<file path="config.mk">
export PLATFORM = ihp-sg13g2
export DESIGN_NAME = mul_div_unit_flat
export DESIGN_NICKNAME = d
export VERILOG_FILES = /design/src/rtl/mul_div_unit_if.sv /design/src/rtl/mul_div_unit.sv /design/src/flat_wrapper.sv
export SDC_FILE = /design/constraint.sdc
export NUM_CORES = 1
export LEC_CHECK = 0
export ABC_AREA = 1
export ABC_CLOCK_PERIOD_IN_PS = 7500
export BUFFER_PORTS_ARGS = -buffer_cell sg13g2_buf_2
export CORE_MARGIN = 22
export CORE_UTILIZATION = 50
export DETAILED_ROUTE_END_ITERATION = 8
export MAX_ROUTING_LAYER = Metal4
export PLACE_DENSITY_LB_ADDON = 0.08
export SYNTH_ARGS = -nofsm -noshare
export SYNTH_HDL_FRONTEND = slang
export SYNTH_SLANG_ARGS = --single-unit
</file>
<file path="constraint.sdc">
create_clock -name clk -period 7.5 [get_ports clk]
set_clock_uncertainty 0.1 [all_clocks]
set_input_delay 1.125 -clock clk [delete_from_list [all_inputs] [get_ports clk]]
set_output_delay 1.125 -clock clk [all_outputs]
set_load 0.02 [all_outputs]
</file>
<file path="src/rtl/mul_div_unit_if.sv">
// Request/response bundle between the execute-stage front end and the
// iterative multiply/divide unit. The master issues requests and the slave
// (the unit) returns busy/done and the register-file write-back fields.
interface mul_div_unit_if #(
  parameter int DATA_WIDTH    = 32,
  parameter int ADDRESS_WIDTH = 5
);
  logic                     start;
  logic [2:0]               funct3;
  logic [DATA_WIDTH-1:0]    op_a;
  logic [DATA_WIDTH-1:0]    op_b;
  logic [ADDRESS_WIDTH-1:0] rd_in;
  logic                     busy;
  logic                     done;
  logic [DATA_WIDTH-1:0]    result;
  logic [ADDRESS_WIDTH-1:0] rd_out;

  modport master (
    output start, funct3, op_a, op_b, rd_in,
    input  busy, done, result, rd_out
  );

  modport slave (
    input  start, funct3, op_a, op_b, rd_in,
    output busy, done, result, rd_out
  );
endinterface

</file>
<file path="src/rtl/mul_div_unit.sv">
// Iterative RV32M multiply/divide unit. One radix-2 step per cycle on operand
// magnitudes, followed by a single sign-fix cycle and a one-cycle done pulse
// that drives the register file write port. Latency is DATA_WIDTH+2 cycles
// from acceptance to done, identical for every op and every operand value.
module mul_div_unit #(
  parameter int DATA_WIDTH    = 32,
  parameter int ADDRESS_WIDTH = 5
) (
  input  logic           clk,
  input  logic           rst_n,
  mul_div_unit_if.slave  bus
);

  localparam int W     = DATA_WIDTH;
  localparam int CNT_W = $clog2(DATA_WIDTH);

  // funct3 codes whose rs1 / rs2 operand is interpreted as signed.
  // MUL is handled as unsigned because its low product word is sign-agnostic.
  // Bit index = funct3: MULH(1), MULHSU(2), DIV(4), REM(6) sign rs1;
  // MULH(1), DIV(4), REM(6) sign rs2.
  localparam logic [7:0] A_SIGNED_MASK = 8'b0101_0110;
  localparam logic [7:0] B_SIGNED_MASK = 8'b0101_0010;

  localparam logic [W-1:0] MIN_VAL = {1'b1, {(W-1){1'b0}}};

  typedef enum logic [1:0] {
    IDLE,
    CALC,
    FIX,
    DONE
  } state_t;

  // Control and output registers
  state_t                   state_reg;
  logic [CNT_W-1:0]         count_reg;
  logic                     busy_reg;
  logic                     done_reg;
  logic [W-1:0]             result_reg;
  logic [ADDRESS_WIDTH-1:0] rd_out_reg;

  // Operation context captured at acceptance
  logic [2:0]               op_reg;
  logic [ADDRESS_WIDTH-1:0] rd_latch_reg;
  logic [W-1:0]             a_mag_reg;     // multiplicand magnitude (mul only)
  logic [W-1:0]             b_mag_reg;     // divisor magnitude (div only)
  logic [W-1:0]             a_orig_reg;    // raw rs1, returned by REM/REMU on x/0
  logic                     a_neg_reg;
  logic                     b_neg_reg;
  logic                     div_zero_reg;
  logic                     ovf_reg;

  // Datapath state: 2W accumulator plus an operand shift register.
  // Multiply: acc high half is the running partial sum, low half collects the
  // product bits shifted out; opd holds the multiplier and shifts right.
  // Divide: acc high half is the partial remainder, low half collects quotient
  // bits; opd holds the dividend and shifts left, feeding one bit per step.
  logic [2*W-1:0]           acc_reg;
  logic [W-1:0]             opd_reg;

  // Acceptance-side decode of the incoming request
  logic                     a_signed_in;
  logic                     b_signed_in;
  logic                     a_neg_in;
  logic                     b_neg_in;
  logic [W-1:0]             a_mag_in;
  logic [W-1:0]             b_mag_in;
  logic                     ovf_in;

  // Per-cycle iteration results
  logic [W:0]               mul_sum;
  logic [2*W-1:0]           mul_acc_next;
  logic [W-1:0]             mul_opd_next;
  logic [W:0]               div_trial;
  logic [W+1:0]             div_diff;
  logic                     div_ok;
  logic [W-1:0]             div_rem;
  logic [2*W-1:0]           div_acc_next;
  logic [W-1:0]             div_opd_next;
  logic [2*W-1:0]           acc_next;
  logic [W-1:0]             opd_next;

  // Sign-fix stage
  logic [2*W-1:0]           prod_fixed;
  logic [W-1:0]             quot_fixed;
  logic [W-1:0]             rem_fixed;
  logic [W-1:0]             result_next;

  // Decode signedness, magnitudes and the signed-overflow case of a request
  always_comb begin
    a_signed_in = A_SIGNED_MASK[bus.funct3];
    b_signed_in = B_SIGNED_MASK[bus.funct3];
    a_neg_in    = a_signed_in & bus.op_a[W-1];
    b_neg_in    = b_signed_in & bus.op_b[W-1];
    a_mag_in    = a_neg_in ? -bus.op_a : bus.op_a;
    b_mag_in    = b_neg_in ? -bus.op_b : bus.op_b;
    ovf_in      = ((bus.funct3 == 3'b100) || (bus.funct3 == 3'b110)) &&
                  (bus.op_a == MIN_VAL) && (bus.op_b == {W{1'b1}});
  end

  // One shift-add (multiply) or restoring (divide) step on the magnitudes
  always_comb begin
    mul_sum      = {1'b0, acc_reg[2*W-1:W]} + (opd_reg[0] ? {1'b0, a_mag_reg} : {(W+1){1'b0}});
    mul_acc_next = {mul_sum, acc_reg[W-1:1]};
    mul_opd_next = {1'b0, opd_reg[W-1:1]};

    div_trial    = {acc_reg[2*W-1:W], opd_reg[W-1]};
    div_diff     = {1'b0, div_trial} - {2'b00, b_mag_reg};
    div_ok       = ~div_diff[W+1];
    div_rem      = div_ok ? div_diff[W-1:0] : div_trial[W-1:0];
    div_acc_next = {div_rem, acc_reg[W-2:0], div_ok};
    div_opd_next = {opd_reg[W-2:0], 1'b0};

    if (op_reg[2]) begin
      acc_next = div_acc_next;
      opd_next = div_opd_next;
    end else begin
      acc_next = mul_acc_next;
      opd_next = mul_opd_next;
    end
  end

  // Sign correction and final result selection, with x/0 and overflow overrides
  always_comb begin
    prod_fixed  = (a_neg_reg ^ b_neg_reg) ? -acc_reg : acc_reg;
    quot_fixed  = (a_neg_reg ^ b_neg_reg) ? -acc_reg[W-1:0] : acc_reg[W-1:0];
    rem_fixed   = a_neg_reg ? -acc_reg[2*W-1:W] : acc_reg[2*W-1:W];
    result_next = '0;
    case (op_reg)
      3'b000: result_next = prod_fixed[W-1:0];
      3'b001,
      3'b010,
      3'b011: result_next = prod_fixed[2*W-1:W];
      3'b100,
      3'b101: begin
        if (div_zero_reg)  result_next = {W{1'b1}};
        else if (ovf_reg)  result_next = MIN_VAL;
        else               result_next = quot_fixed;
      end
      default: begin
        if (div_zero_reg)  result_next = a_orig_reg;
        else if (ovf_reg)  result_next = '0;
        else               result_next = rem_fixed;
      end
    endcase
  end

  // Control FSM with registered busy/done/result/rd_out
  always_ff @(posedge clk) begin
    if (!rst_n) begin
      state_reg    <= IDLE;
      count_reg    <= '0;
      busy_reg     <= 1'b0;
      done_reg     <= 1'b0;
      result_reg   <= '0;
      rd_out_reg   <= '0;
      op_reg       <= '0;
      rd_latch_reg <= '0;
      a_mag_reg    <= '0;
      b_mag_reg    <= '0;
      a_orig_reg   <= '0;
      a_neg_reg    <= 1'b0;
      b_neg_reg    <= 1'b0;
      div_zero_reg <= 1'b0;
      ovf_reg      <= 1'b0;
      acc_reg      <= '0;
      opd_reg      <= '0;
    end else begin
      case (state_reg)
        IDLE: begin
          done_reg <= 1'b0;
          if (bus.start) begin
            op_reg       <= bus.funct3;
            rd_latch_reg <= bus.rd_in;
            a_mag_reg    <= a_mag_in;
            b_mag_reg    <= b_mag_in;
            a_orig_reg   <= bus.op_a;
            a_neg_reg    <= a_neg_in;
            b_neg_reg    <= b_neg_in;
            div_zero_reg <= (bus.op_b == '0);
            ovf_reg      <= ovf_in;
            acc_reg      <= '0;
            opd_reg      <= bus.funct3[2] ? a_mag_in : b_mag_in;
            count_reg    <= '0;
            busy_reg     <= 1'b1;
            state_reg    <= CALC;
          end
        end
        CALC: begin
          acc_reg   <= acc_next;
          opd_reg   <= opd_next;
          count_reg <= count_reg + CNT_W'(1);
          if (count_reg == CNT_W'(W-1)) begin
            state_reg <= FIX;
          end
        end
        FIX: begin
          result_reg <= result_next;
          rd_out_reg <= rd_latch_reg;
          done_reg   <= 1'b1;
          state_reg  <= DONE;
        end
        DONE: begin
          done_reg  <= 1'b0;
          busy_reg  <= 1'b0;
          count_reg <= '0;
          state_reg <= IDLE;
        end
        default: begin
          done_reg  <= 1'b0;
          busy_reg  <= 1'b0;
          state_reg <= IDLE;
        end
      endcase
    end
  end

  assign bus.busy   = busy_reg;
  assign bus.done   = done_reg;
  assign bus.result = result_reg;
  assign bus.rd_out = rd_out_reg;

endmodule

</file>
<file path="src/flat_wrapper.sv">
// flat-port wrapper written by rule: the top's interface ports become plain ports
module mul_div_unit_flat 
#(
  parameter int DATA_WIDTH    = 32,
  parameter int ADDRESS_WIDTH = 5
)
  (clk, rst_n, bus_start, bus_funct3, bus_op_a, bus_op_b, bus_rd_in, bus_busy, bus_done, bus_result, bus_rd_out);
  mul_div_unit_if #(.DATA_WIDTH(DATA_WIDTH), .ADDRESS_WIDTH(ADDRESS_WIDTH)) bus_i ();
  input  logic clk;
  input  logic rst_n;
  input wire logic [$bits(bus_i.start)-1:0] bus_start;
  input wire logic [$bits(bus_i.funct3)-1:0] bus_funct3;
  input wire logic [$bits(bus_i.op_a)-1:0] bus_op_a;
  input wire logic [$bits(bus_i.op_b)-1:0] bus_op_b;
  input wire logic [$bits(bus_i.rd_in)-1:0] bus_rd_in;
  output wire logic [$bits(bus_i.busy)-1:0] bus_busy;
  output wire logic [$bits(bus_i.done)-1:0] bus_done;
  output wire logic [$bits(bus_i.result)-1:0] bus_result;
  output wire logic [$bits(bus_i.rd_out)-1:0] bus_rd_out;
  assign bus_i.start = bus_start;
  assign bus_i.funct3 = bus_funct3;
  assign bus_i.op_a = bus_op_a;
  assign bus_i.op_b = bus_op_b;
  assign bus_i.rd_in = bus_rd_in;
  assign bus_busy = bus_i.busy;
  assign bus_done = bus_i.done;
  assign bus_result = bus_i.result;
  assign bus_rd_out = bus_i.rd_out;
  mul_div_unit #(.DATA_WIDTH(DATA_WIDTH), .ADDRESS_WIDTH(ADDRESS_WIDTH)) u_core (.clk(clk), .rst_n(rst_n), .bus(bus_i));
endmodule
</file>
**After elaboration in Yosys (flattened, before gate mapping)**

Memory sizes are Yosys's and may differ from the RTL's.
Index checks and enable logic that the tools add are counted.

- Bits in registers: 250
- ROM bits: 16
- Input port bits: 75
- Output and inout bits: 39
- Logic and storage cells: 94
- Memories kept: 2

Memories:

| memory | words | bits a word | rd ports | clocked after Yosys merged registers in | write ports | RTL line | text |
|---|---|---|---|---|---|---|---|
| (no name shown) | 8 | 1 | 1 | 0 | 0 | mul_div_unit.sv:90 | `a_signed_in = A_SIGNED_MASK[bus.funct3];` |
| (no name shown) | 8 | 1 | 1 | 0 | 0 | mul_div_unit.sv:91 | `b_signed_in = B_SIGNED_MASK[bus.funct3];` |

- $add $sub $neg: 8
- Magnitude comparators: 1
- Equal/unequal tests: 15
- Muxes and demuxes: 29
- Bitwise logic cells: 4
- Reduce and logical (&&, ||, !) cells: 18

Operators with widths:

| cell | count |
|---|---|
| $mux 32 | 13 |
| $mux 64 | 3 |
| $neg 32->32 | 4 |
| $pmux 64 s2 | 1 |
| $pmux 32 s3 | 1 |
| $eq 32x32->1 const B | 2 |
| $neg 64->64 | 1 |
| $pmux 32 s2 | 1 |
| $sub 33x32->34 | 1 |
| $add 32x33->33 | 1 |
| $logic_not 32->1 | 1 |
| $pmux 5 s3 | 1 |
| $eq 3x3->1 const B | 4 |
| $reduce_and 2->1 | 5 |
| $pmux 2 s4 | 1 |
| $eq 3x2->1 const B | 2 |
| $reduce_bool 2->1 | 3 |
| $add 5x1->5 const B | 1 |
| $eq 5x5->1 const B | 1 |
| $mux 5 | 1 |
| $eq 2x2->1 const B | 2 |
| $lt 3x4->1 const B | 1 |
| $mux 2 | 2 |
| $pmux 1 s2 | 2 |
| 15 further kinds | 20 |

**Longest topological paths before layout**

Gate-level depths: netlist of the first run.

- Word-level depth: 7
- Depth in mapped cells: 46
- Mapped depth without buffers: 40

**Worst setup path after synthesis of the first run**

OpenSTA, ideal clock, no wires.

- Kind: input to register
- From: in bus_op_b[0]
- To: reg u_core.opd_reg[31]
- Library setup time: 0.124 ns
- Arrival: 3.709 ns
- Required time: 7.276 ns
- Path slack: 3.568 ns
- Stages on the path: 33
- Path buffers: 0
- Path through: inv_1 -> nand3b_1 -> nand2b_1 -> nor2_1 -> inv_1 -> nor3_1 -> nand3b_1 -> nor2_1 -> inv_1 -> nor3_1 -> nand2b_1 -> nor2_1 -> inv_1 -> nor2_2 -> inv_1 -> nor3_1 -> nand2b_1 -> nor2_1 -> inv_1 -> nor2_2 -> inv_1 -> nor3_1 -> nand2b_1 -> nor3_2 -> nand2b_1 -> nor2_1 -> nand2b_1 -> nor2_1 -> inv_1 -> or3_1 -> a21oi_1 -> o21ai_1 -> a21oi_1

- Word-level cells in the longest chain between the ends: 5

RTL lines:

| element | RTL line | text |
|---|---|---|
| start: declaration | flat_wrapper.sv:14 | `input wire logic [$bits(bus_i.op_b)-1:0] bus_op_b;` |
| $neg 32->32 | mul_div_unit.sv:95 | `b_mag_in = b_neg_in ? -bus.op_b : bus.op_b;` |
| $mux 32 | mul_div_unit.sv:95 |  |
| $mux 32 | mul_div_unit.sv:182 | `opd_reg <= bus.funct3[2] ? a_mag_in : b_mag_in;` |
| $mux 32 | mul_div_unit.sv:171 | `if (bus.start) begin` |
| $pmux 32 s2 | mul_div_unit.sv:168 | `case (state_reg)` |
| end signal: assignment | mul_div_unit.sv:182 |  |
| end signal: assignment | mul_div_unit.sv:190 | `opd_reg <= opd_next;` |
| end: declaration | mul_div_unit.sv:58 | `logic [W-1:0] opd_reg;` |

Every way passes these cells. The select of a mux whose other input is x is not followed.
A chain may end at the register's enable or synchronous reset.

**Final worst setup path of the first run**

- From: in bus_op_a[0]
- To: reg u_core.opd_reg[31]

- Word-level cells in the longest chain between the ends: 5

RTL lines:

| element | RTL line | text |
|---|---|---|
| start: declaration | flat_wrapper.sv:13 | `input wire logic [$bits(bus_i.op_a)-1:0] bus_op_a;` |
| $neg 32->32 | mul_div_unit.sv:94 | `a_mag_in = a_neg_in ? -bus.op_a : bus.op_a;` |
| $mux 32 | mul_div_unit.sv:94 |  |
| $mux 32 | mul_div_unit.sv:182 |  |
| $mux 32 | mul_div_unit.sv:171 |  |
| $pmux 32 s2 | mul_div_unit.sv:168 |  |

Every way passes these cells. The select of a mux whose other input is x is not followed.

==> reports/qor.csv, run 1 <==
metric,value,unit
outcome,"finished, final reports clean",
Comb pwr share,18.6,%
dpl hpwl,69.1,mm
CP most frequent cell,nor2_1,
Layout Nets,3155,
Cell Pwr Density,103,nW/um^2
largest net degree at the start of global routing,9,
Max stage delay on crit path,0.23,ns
WP data arrival,4.48,ns
area of the core,66700,um^2
vias in the first global route,18714,
CP endpoint kind,register,
critical path class,input pin to register,
vias,18901,
worst-skew pair later-pin latency,0.32,ns
CP startpoint kind,input pin,
Total Power,3880,uW
clk sinks,249,
share of post-route cells with drive strength above 1,6.30,%
"Reg clk slew, reported paths",0.03,ns
path depth of the worst reg2reg path,41,
"delay-heaviest family, CP",simple AND/OR/NAND/NOR gates,
number of flip-flops in the largest register,64,
Hold Path Depth,2,
Sw Ratio,25.0,%
P_int,2910,uW
Post-CTS Setup Bufs,0,
Total GRT Usage,16.1,%
Layout area overhead,11.6,%
drt via density,6.14,
setup slack at placement,2.87,ns
synthesized instance count,2706,
maximum vdd drop,4520,uV
Port Buffer Count,113,
Die H,304,um
Slew HR,78.2,%
"Req. time, crit path",7.59,ns
area of the die,92400,um^2
H-tree Lvls,3,
period utilization,58.5,%
crit-path max FO,4,
reg2reg end,u_core.bus.result[5],
Initial Util,50.6,%
wire per inst,27.0,um
unrepaired setup endpoints after global routing,false,
Switch Pwr,970,uW
CTS tree,built,
filler cell count,3909,
Synth Warn #,1,
fin cells,3080,
Worst Slack Setup Final,3.11,ns
clock network power share,29.3,%
synthesized cell area,33800,um^2
Crit-path slowest cell,nand3_1,
sequential fraction of the synthesis area,36.1,%
number of max-cap violations,0,
WHS,0.191,ns
"Slew Viols, Final",0,
post-route ant nets,0,
# IOs,114,
DRT iter0 DRCs,1210,
Final TNS setup,0,ns
R2R setup slack,3.38,ns
tapcell count,0,
hold crit path type,register to register,
slew of the pin with the lowest slew margin,0.545,ns
placed insts,3037,
# diodes,0,
Hold Path Origin,u_core.count_reg[2],
Leak,1.96,uW
DRC,0,
"Distinct cells, synth",36,
WL final,83.0,mm
CTS Hold Buffers Added,0,
FP Rows,68,
Final setup viols,0,
top_reg_cell synth,dfrbpq_1,
Chip Width,304,um
# resized after CTS,0,
Max Clock Freq,228,MHz
"commonest non-fill, non-tap cell in the layout",a21oi_1,
DRT Pass-1 Iters,5,
pins over their fanout limit,0,
initial antenna violation count,0,
Final Hold Fails,0,
syn_area_per_cell,12.5,um^2
clk buf depth,3,
first-pass GRT wire length,127,mm
reg2reg start,u_core.acc_reg[1],
GP Congestion,0.641,
Congestion Overflow GR,0,
"commonest cells after routing, fill and taps aside","a21oi_1, nand2_1, o21ai_1",
worst hold endpoint,u_core.count_reg[2],
TritonCTS Buffers,41,
Yosys reg bits,249,
WP buf/inv,6,
root buffer cell,buf_8,
register share of total power,52.1,%
post-layout min period,4.39,ns
[cells by family (layout without fill, tap and decap cells)]
family | after synthesis | count (layout) | share of synthesized area (%)
simple gates | 969 | 969 | 23.6
compound gates | 849 | 849 | 24.1
buf+inv | 517 | 643 | 11.0
flops | 249 | 249 | 36.1
xor+xnor | 121 | 121 | 5.20
other cells | 1 | 249 | 0.0215
[how the worst max path moves through the flow]
stage / depth (start not counted) / startpoint / to
after floorplan: 33 / bus_op_b[0] / u_core.opd_reg[31]
after global placement: 29 / bus_op_a[0] / u_core.opd_reg[31]
after detailed placement: 29 / bus_op_a[0] / u_core.opd_reg[31]
after CTS: 29 / bus_op_a[0] / u_core.opd_reg[31]
after global routing: 29 / bus_op_a[0] / u_core.opd_reg[31]
final: 29 / bus_op_a[0] / u_core.opd_reg[31]
[final cells by class]
| type | count | area (um^2) | share of cell area [%] |
|---|---|---|---|
| multi-input combinational | 1939 | 17900 | 47.4 |
| clock buffer | 42 | 1710 | 4.53 |
| inverter | 261 | 1450 | 3.84 |
| tie | 249 | 1810 | 4.79 |
| sequential | 249 | 12200 | 32.4 |
| timing repair buffer | 339 | 2670 | 7.07 |
| clock inverter | 1 | 5.44 | 0.0144 |
[layer usage]
metal,GRT usage [%],vias up,wire [um]
Metal1,-,9732,-
Metal2,26.8,8568,39200
Metal5,-,-,0
Metal3,20.0,601,39800
Metal4,0.254,0,4080
[Yosys cell counts (all sizes together) (8+ instances only)]
cell type  count  share of area (%)
nand3        138                3.7
o21ai        317                8.5
a221oi        54                2.3
nor2         201                4.5
nand2        404                8.8
and3          12               0.45
nand4         14               0.45
and2           8               0.21
dfrbpq       249                 36
xor2          30                1.3
nor4          10               0.32
xnor2         91                3.9
nand2b        53                1.4
nor3          77                2.1
a22oi         51                1.6
inv          261                4.3
buf          251                6.5
nand3b        20               0.75
a21oi        421                 11
nor2b         28               0.75
[tightest hold or removal path, cell delays in order, from the launching register on]
cell and delay [ns]:
dfrbpq_1 0.17, a21oi_1 0.04, nor3_1 0.04
[per-stage QoR]
step,util (%),instance area (um^2)
4_1_cts,56.5,37700
5_1_grt,56.5,37700
6_report,56.5,37700
3_3_place_gp,53.9,36000
3_5_place_dp,53.9,36000
2_1_floorplan,-,35600
[power groups by stage]
stage,registers [uW],logic [uW],clock network (uW)
3_3_place_gp,2030,695,0
4_1_cts,2020,712,1150
5_1_grt,2030,805,1200
2_1_floorplan,2000,506,0
3_5_place_dp,2030,709,0
6_report,2020,720,1140
No activity file was read; power rests on OpenSTA's default activity.
==> inputs of run 2 (changes only) <==
--- a/config.mk
+++ b/config.mk
@@ -6,7 +6,7 @@
 export NUM_CORES = 1
 export LEC_CHECK = 0
 export ABC_AREA = 1
-export ABC_CLOCK_PERIOD_IN_PS = 7500
+export ABC_CLOCK_PERIOD_IN_PS = 4000
 export BUFFER_PORTS_ARGS = -buffer_cell sg13g2_buf_2
 export CORE_MARGIN = 22
 export CORE_UTILIZATION = 50
==> constraint.sdc (replaced) <==
create_clock -name clk -period 4 [get_ports clk]
set_clock_uncertainty 0.1 [all_clocks]
set_input_delay 0.6 -clock clk [delete_from_list [all_inputs] [get_ports clk]]
set_output_delay 0.6 -clock clk [all_outputs]
set_load 0.02 [all_outputs]
==> run 2 against run 1 <==
Against the previous run: sequential cell count stayed put; via count rose by 1.4%; clock power is 87% higher; register-to-register slack worse by 3.1 ns; power up 88%; critical endpoint is now u_core.bus.result[18].
==> reports/qor.csv, run 2 (synthesis gave the netlist of run 1 again) <==
metric,value,unit,change
outcome,"finished, final reports clean",,unchanged
Final TNS setup,0,ns,unchanged
TritonCTS Buffers,41,,unchanged
CP startpoint kind,register,,was input pin
CTS tree,built,,unchanged
H-tree Lvls,3,,unchanged
Worst Slack Setup Final,0.262,ns,was 3.11 ns
Initial Util,50.6,%,unchanged
vias in the first global route,18682,,"was 18,714"
clk buf depth,3,,unchanged
Layout area overhead,13.1,%,was 11.6%
pins over their fanout limit,0,,unchanged
"Slew Viols, Final",0,,unchanged
Crit-path slowest cell,dfrbpq_2,,was nand3_1
clock network power share,29.2,%,was 29.3%
number of flip-flops in the largest register,64,,unchanged
Max stage delay on crit path,0.21,ns,was 0.23 ns
period utilization,93.4,%,
worst-skew pair later-pin latency,0.30,ns,was 0.32 ns
Metal4 WL post-DR,4.12,mm,was 4.08 mm
"Reg clk slew, reported paths",0.03,ns,about the same
Chip Width,304,um,unchanged
first-pass GRT wire length,126,mm,was 127 mm
reg2reg end,u_core.bus.result[18],,was u_core.bus.result[5]
DRT iter0 DRCs,1139,,"was 1,210"
clk sinks,249,,unchanged
vias,19167,,"was 18,901"
Max Clock Freq,268,MHz,
Final Hold Fails,0,,unchanged
"commonest non-fill, non-tap cell in the layout",a21oi_1,,unchanged
# diodes,0,,unchanged
unrepaired setup endpoints after global routing,true,,was false
R2R setup slack,0.26,ns,was 3.38 ns
setup slack at placement,-0.0997,ns,was 2.87 ns
Metal2 WL,39.5,mm,was 39.2 mm
CP most frequent cell,nor2_2,,was nor2_1
Congestion Overflow GR,0,,unchanged
CP endpoint kind,register,,unchanged
crit path launch,u_core.acc_reg[1],,was bus_op_a[0]
Comb pwr share,18.9,%,was 18.6%
drt via density,6.13,,was 6.14
WP data arrival,3.81,ns,was 4.48 ns
# IOs,114,,unchanged
"Req. time, crit path",4.07,ns,was 7.59 ns
post-route ant nets,0,,unchanged
GP Congestion,0.639,,was 0.641
Layout Nets,3204,,"was 3,155"
Total GRT Usage,15.9,%,was 16.1%
Port Buffer Count,113,,unchanged
Switch Pwr,1830,uW,was 970 uW
initial antenna violation count,0,,unchanged
WL Metal3,39.9,mm,was 39.8 mm
maximum vdd drop,14900,uV,was 4520 uV
hold crit path type,register to register,,unchanged
dpl hpwl,69.1,mm,about the same
critical path class,register to register,,was input pin to register
DRT Pass-1 Iters,5,,unchanged
Leak,1.92,uW,was 1.96 uW
area of the core,66700,um^2,unchanged
Sw Ratio,25.1,%,was 25.0%
Setup crit end,u_core.bus.result[18],,was u_core.opd_reg[31]
share of post-route cells with drive strength above 1,7.29,%,was 6.30%
path depth of the worst reg2reg path,42,,was 41
WL final,83.5,mm,was 83.0 mm
post-layout min period,3.74,ns,
FP Rows,68,,unchanged
DRC,0,,unchanged
Slew HR,77.0,%,was 78.2%
CTS Hold Buffers Added,0,,unchanged
"commonest cells after routing, fill and taps aside","a21oi_1, nand2_1, o21ai_1",,unchanged
reg2reg start,u_core.acc_reg[1],,unchanged
register share of total power,51.9,%,was 52.1%
crit-path max FO,7,,was 4
wire per inst,26.7,um,was 27.0 um
Final setup viols,0,,unchanged
fin util,57.2,%,was 56.5%
largest net degree at the start of global routing,9,,unchanged
Die H,304,um,unchanged
Cell Pwr Density,191,nW/um^2,was 103 nW/um^2
tapcell count,0,,unchanged
area of the die,92400,um^2,unchanged
P_int,5470,uW,was 2910 uW
root buffer cell,buf_8,,unchanged
number of max-cap violations,0,,unchanged
slew of the pin with the lowest slew margin,0.577,ns,was 0.545 ns
[run 2: cell count changes in the layout (fill, tap and decap cells not counted), moves of 3 or more]
cell     delta
nor3_2      +5
a21oi_2     +3
buf_2      +10
buf_1      +31
buf_4       +8
a21oi_1     -3
nor3_1      -5
[run 2: worst min path at each step]
| stage | from | end | cells after the start |
|---|---|---|---|
| floorplan | u_core.rd_latch_reg[0] | u_core.bus.rd_out[0] | 2 |
| global placement | u_core.rd_latch_reg[2] | u_core.bus.rd_out[2] | 2 |
| detailed placement | u_core.count_reg[2] | u_core.count_reg[2] | 2 |
| CTS | u_core.count_reg[2] | u_core.count_reg[2] | 2 |
| global route | u_core.count_reg[2] | u_core.count_reg[2] | 2 |
| finish | u_core.bus.done | u_core.bus.done | 2 |
[run 2: metal layers]
layer | vias up | part of all wire, % | GRT usage, %
Metal1 | 9853 | - | -
Metal2 | 8708 | 47 | 26.5
Metal3 | 606 | 48 | 20.0
Metal4 | 0 | 4.9 | 0.166
Metal5 | - | 0 | -
[run 2: per-stage QoR]
| step | cells | cell area (um^2) | hold slack [ns] | total power, uW |
|---|---|---|---|---|
| after floorplan | 2954 | 35600 | 0.169 | 4710 |
| after global placement | 3055 | 36100 | 0.178 | 5120 |
| after detailed placement | 3055 | 36100 | 0.182 | 5150 |
| after CTS | 3098 | 37800 | 0.189 | 7280 |
| after global routing | 3129 | 38200 | 0.199 | 7590 |
| final | 3129 | 38200 | 0.188 | 7300 |
[run 2: timing repair]
| action | CTS | global route |
|---|---|---|
| hold endpoints to repair | 0 | 0 |
| gates resized for setup | 0 | 28 |
| endpoints found under the setup margin | 0 | 80 |
| setup buffers | 0 | 31 |
[run 2: power groups by stage]
stage                     combinational [uW]  sequential [uW]  clock [uW]
after floorplan                          948             3760           0
after global placement                  1310             3810           0
after detailed placement                1330             3810           0
after CTS                               1340             3790        2150
after global routing                    1540             3810        2240
final                                   1380             3790        2130
[run 2: worst max-delay path, delay by kind of cell (launching register included)]
family | cells | cell delay [ns]
buffers and inverters | 9 | 0.47
DFF | 1 | 0.21
and+or+nand+nor | 31 | 2.64
AOI/OAI and AO/OA | 2 | 0.17
[run 2: final cells by class]
| cell class | instances | area (um^2) |
|---|---|---|
| fill | 3899 | 28500 |
| multi-input combinational | 1939 | 17900 |
| sequential | 249 | 12200 |
| timing repair buffer | 388 | 3100 |
| tie | 249 | 1810 |
| clock buffer | 42 | 1710 |
| inverter | 261 | 1450 |
| clock inverter | 1 | 5.44 |
==> inputs of run 3 (changes only) <==
--- a/config.mk
+++ b/config.mk
@@ -7,7 +7,7 @@
 export LEC_CHECK = 0
 export ABC_AREA = 1
 export ABC_CLOCK_PERIOD_IN_PS = 4000
-export BUFFER_PORTS_ARGS = -buffer_cell sg13g2_buf_2
+export BUFFER_PORTS_ARGS = -buffer_cell sg13g2_buf_1
 export CORE_MARGIN = 22
 export CORE_UTILIZATION = 50
 export DETAILED_ROUTE_END_ITERATION = 8
==> run 3 against run 2 <==
Against the previous run: critical path depth unchanged; clock power about the same; final cell count increased by 0.13%; non-clock buffer count increased by 4; maximum frequency increased by 0.15%; sequential power about the same; utilization decreased by 0.30 points; power decreased by 0.24%; clock-buffer cell count unchanged; sequential share of layout area increased by 0.17 points; via count increased by 0.45%.
==> reports/qor.csv, run 3 (synthesis gave the netlist of run 1 again) <==
metric,value,unit,change
CP most frequent cell,nor2_2,,unchanged
hold crit path type,register to register,,unchanged
Metal4 WL post-DR,4.57,mm,was 4.12 mm
crit path launch,u_core.acc_reg[1],,unchanged
Multi-input gate area,17900,um^2,about the same
pins over their fanout limit,0,,unchanged
WL final,83.4,mm,was 83.5 mm
critical path class,register to register,,unchanged
CP startpoint kind,register,,unchanged
Cell Pwr Density,192,nW/um^2,was 191 nW/um^2
"commonest cells after routing, fill and taps aside","a21oi_1, nand2_1, buf_1",,"was a21oi_1, nand2_1, o21ai_1"
placed insts,3062,,"was 3,055"
share of post-route cells with drive strength above 1,3.48,%,was 7.29%
DRT Pass-1 Iters,5,,unchanged
Port Buffer Count,113,,unchanged
slew of the pin with the lowest slew margin,0.452,ns,was 0.577 ns
# IOs,114,,unchanged
number of flip-flops in the largest register,64,,unchanged
drt via density,6.15,,was 6.13
Metal2 WL,38.8,mm,was 39.5 mm
Crit-path slowest cell,dfrbpq_2,,unchanged
Layout area overhead,12.5,%,was 13.1%
CTS Hold Buffers Added,0,,unchanged
TritonCTS Buffers,41,,unchanged
Die H,304,um,unchanged
crit-path max FO,8,,was 7
DRC,0,,unchanged
area of the die,92400,um^2,unchanged
DRT iter0 DRCs,1273,,"was 1,139"
tapcell count,0,,unchanged
fin cells,3133,,"was 3,129"
reg2reg end,u_core.bus.result[8],,was u_core.bus.result[18]
dpl hpwl,68.7,mm,was 69.1 mm
reg2reg start,u_core.acc_reg[1],,unchanged
fin util,56.9,%,was 57.2%
worst-skew pair later-pin latency,0.31,ns,was 0.30 ns
initial antenna violation count,0,,unchanged
root buffer cell,buf_8,,unchanged
maximum vdd drop,7930,uV,"was 14,900 uV"
GP Congestion,0.638,,was 0.639
Initial Util,50.6,%,unchanged
Leak,1.94,uW,was 1.92 uW
Max stage delay on crit path,0.20,ns,was 0.21 ns
"Reg clk slew, reported paths",0.03,ns,about the same
Final Hold Fails,0,,unchanged
H-tree Lvls,3,,unchanged
vias,19253,,"was 19,167"
worst hold endpoint,u_core.bus.done,,unchanged
Total GRT Usage,16.0,%,was 15.9%
wire per inst,26.6,um,was 26.7 um
number of max-cap violations,0,,unchanged
post-layout min period,3.73,ns,was 3.74 ns
post-route ant nets,0,,unchanged
filler cell count,3899,,unchanged
Chip Width,304,um,unchanged
outcome,"finished, final reports clean",,unchanged
Final setup viols,0,,unchanged
WP data arrival,3.82,ns,was 3.81 ns
CTS tree,built,,unchanged
Hold Path Origin,u_core.bus.done,,unchanged
clk sinks,249,,unchanged
area taken by flip-flops and latches,12200,um^2,unchanged
clk buf depth,3,,unchanged
Congestion Overflow GR,0,,unchanged
FP Rows,68,,unchanged
"Req. time, crit path",4.09,ns,was 4.07 ns
# diodes,0,,unchanged
Hold Path Depth,2,,unchanged
period utilization,93.3,%,was 93.4%
"commonest non-fill, non-tap cell in the layout",a21oi_1,,unchanged
largest net degree at the start of global routing,9,,unchanged
first-pass GRT wire length,126,mm,about the same
vias in the first global route,18719,,"was 18,682"
Slew HR,82.0,%,was 77.0%
path depth of the worst reg2reg path,42,,unchanged
WL Metal3,40.1,mm,was 39.9 mm
"Slew Viols, Final",0,,unchanged
Max Clock Freq,268,MHz,about the same
Layout Nets,3208,,"was 3,204"
R2R setup slack,0.27,ns,was 0.26 ns
area of the core,66700,um^2,unchanged
CP endpoint kind,register,,unchanged
==> run 3: changes by cell type in the layout (fill, tap and decap cells not counted), moves of 2 or more <==
cell     before  now
buf_2       123    6
a21oi_1     415  417
a21oi_2       6    4
buf_1       257  378
==> run 3: cell type report <==
class                   instances  area share [%]
flip-flops and latches        249            32.1
inverters                     261            3.83
tie cells                     249            4.75
clock buffers                  42            4.50
repair buffers                392            7.69
multi-input cells            1939            47.1
clock inverters                 1          0.0143
==> run 3: report_power, final <==
| part | internal, uW | switching, uW |
|---|---|---|
| Combinational | 429 | 935 |
| Clock | 1360 | 767 |
| Sequential | 3660 | 129 |
| Total | 5450 | 1830 |
==> run 3: how the worst max path moves through the flow <==
stage	cells after the start	slack [ns]	end
after floorplan	45	0.50	u_core.bus.result[19]
after global routing	41	-0.03	u_core.bus.result[14]
final	42	0.27	u_core.bus.result[8]
after global placement	29	0.04	u_core.opd_reg[31]
after CTS	40	0.04	u_core.bus.result[14]
after detailed placement	29	-0.10	u_core.opd_reg[31]
==> run 3: per-stage QoR <==
step	hold WS, ns	setup WS (ns)	instance area [um^2]	setup TNS (ns)	power, uW
after floorplan	0.169	0.504	35600	0	4710
after global placement	0.179	0.0419	36000	0	5110
after detailed placement	0.182	-0.103	36000	-0.186	5140
after CTS	0.189	0.0408	37700	0	7260
after global routing	0.198	-0.0292	38000	-0.120	7560
final	0.186	0.268	38000	0	7280
==> run 3: worst max-delay path: cells and delay by family (launching register included) <==
| kind | cells | cell delay [ns] |
|---|---|---|
| AOI/OAI and AO/OA | 2 | 0.18 |
| and+or+nand+nor | 31 | 2.65 |
| DFF | 1 | 0.20 |
| buffers and inverters | 9 | 0.49 |
==> run 3: what timing repair did <==
action | 4_1_cts | 5_1_grt
setup buffers | 0 | 28
setup endpoints to repair | 0 | 75
resized for setup | 0 | 26
==> run 3: per-layer routing <==
| metal | vias up | GRT usage (%) | part of all wire, % |
|---|---|---|---|
| Metal3 | 706 | 20.0 | 48 |
| Metal4 | 0 | 0.458 | 5.5 |
| Metal5 | - | - | 0 |
| Metal1 | 9843 | - | - |
| Metal2 | 8704 | 26.3 | 46 |
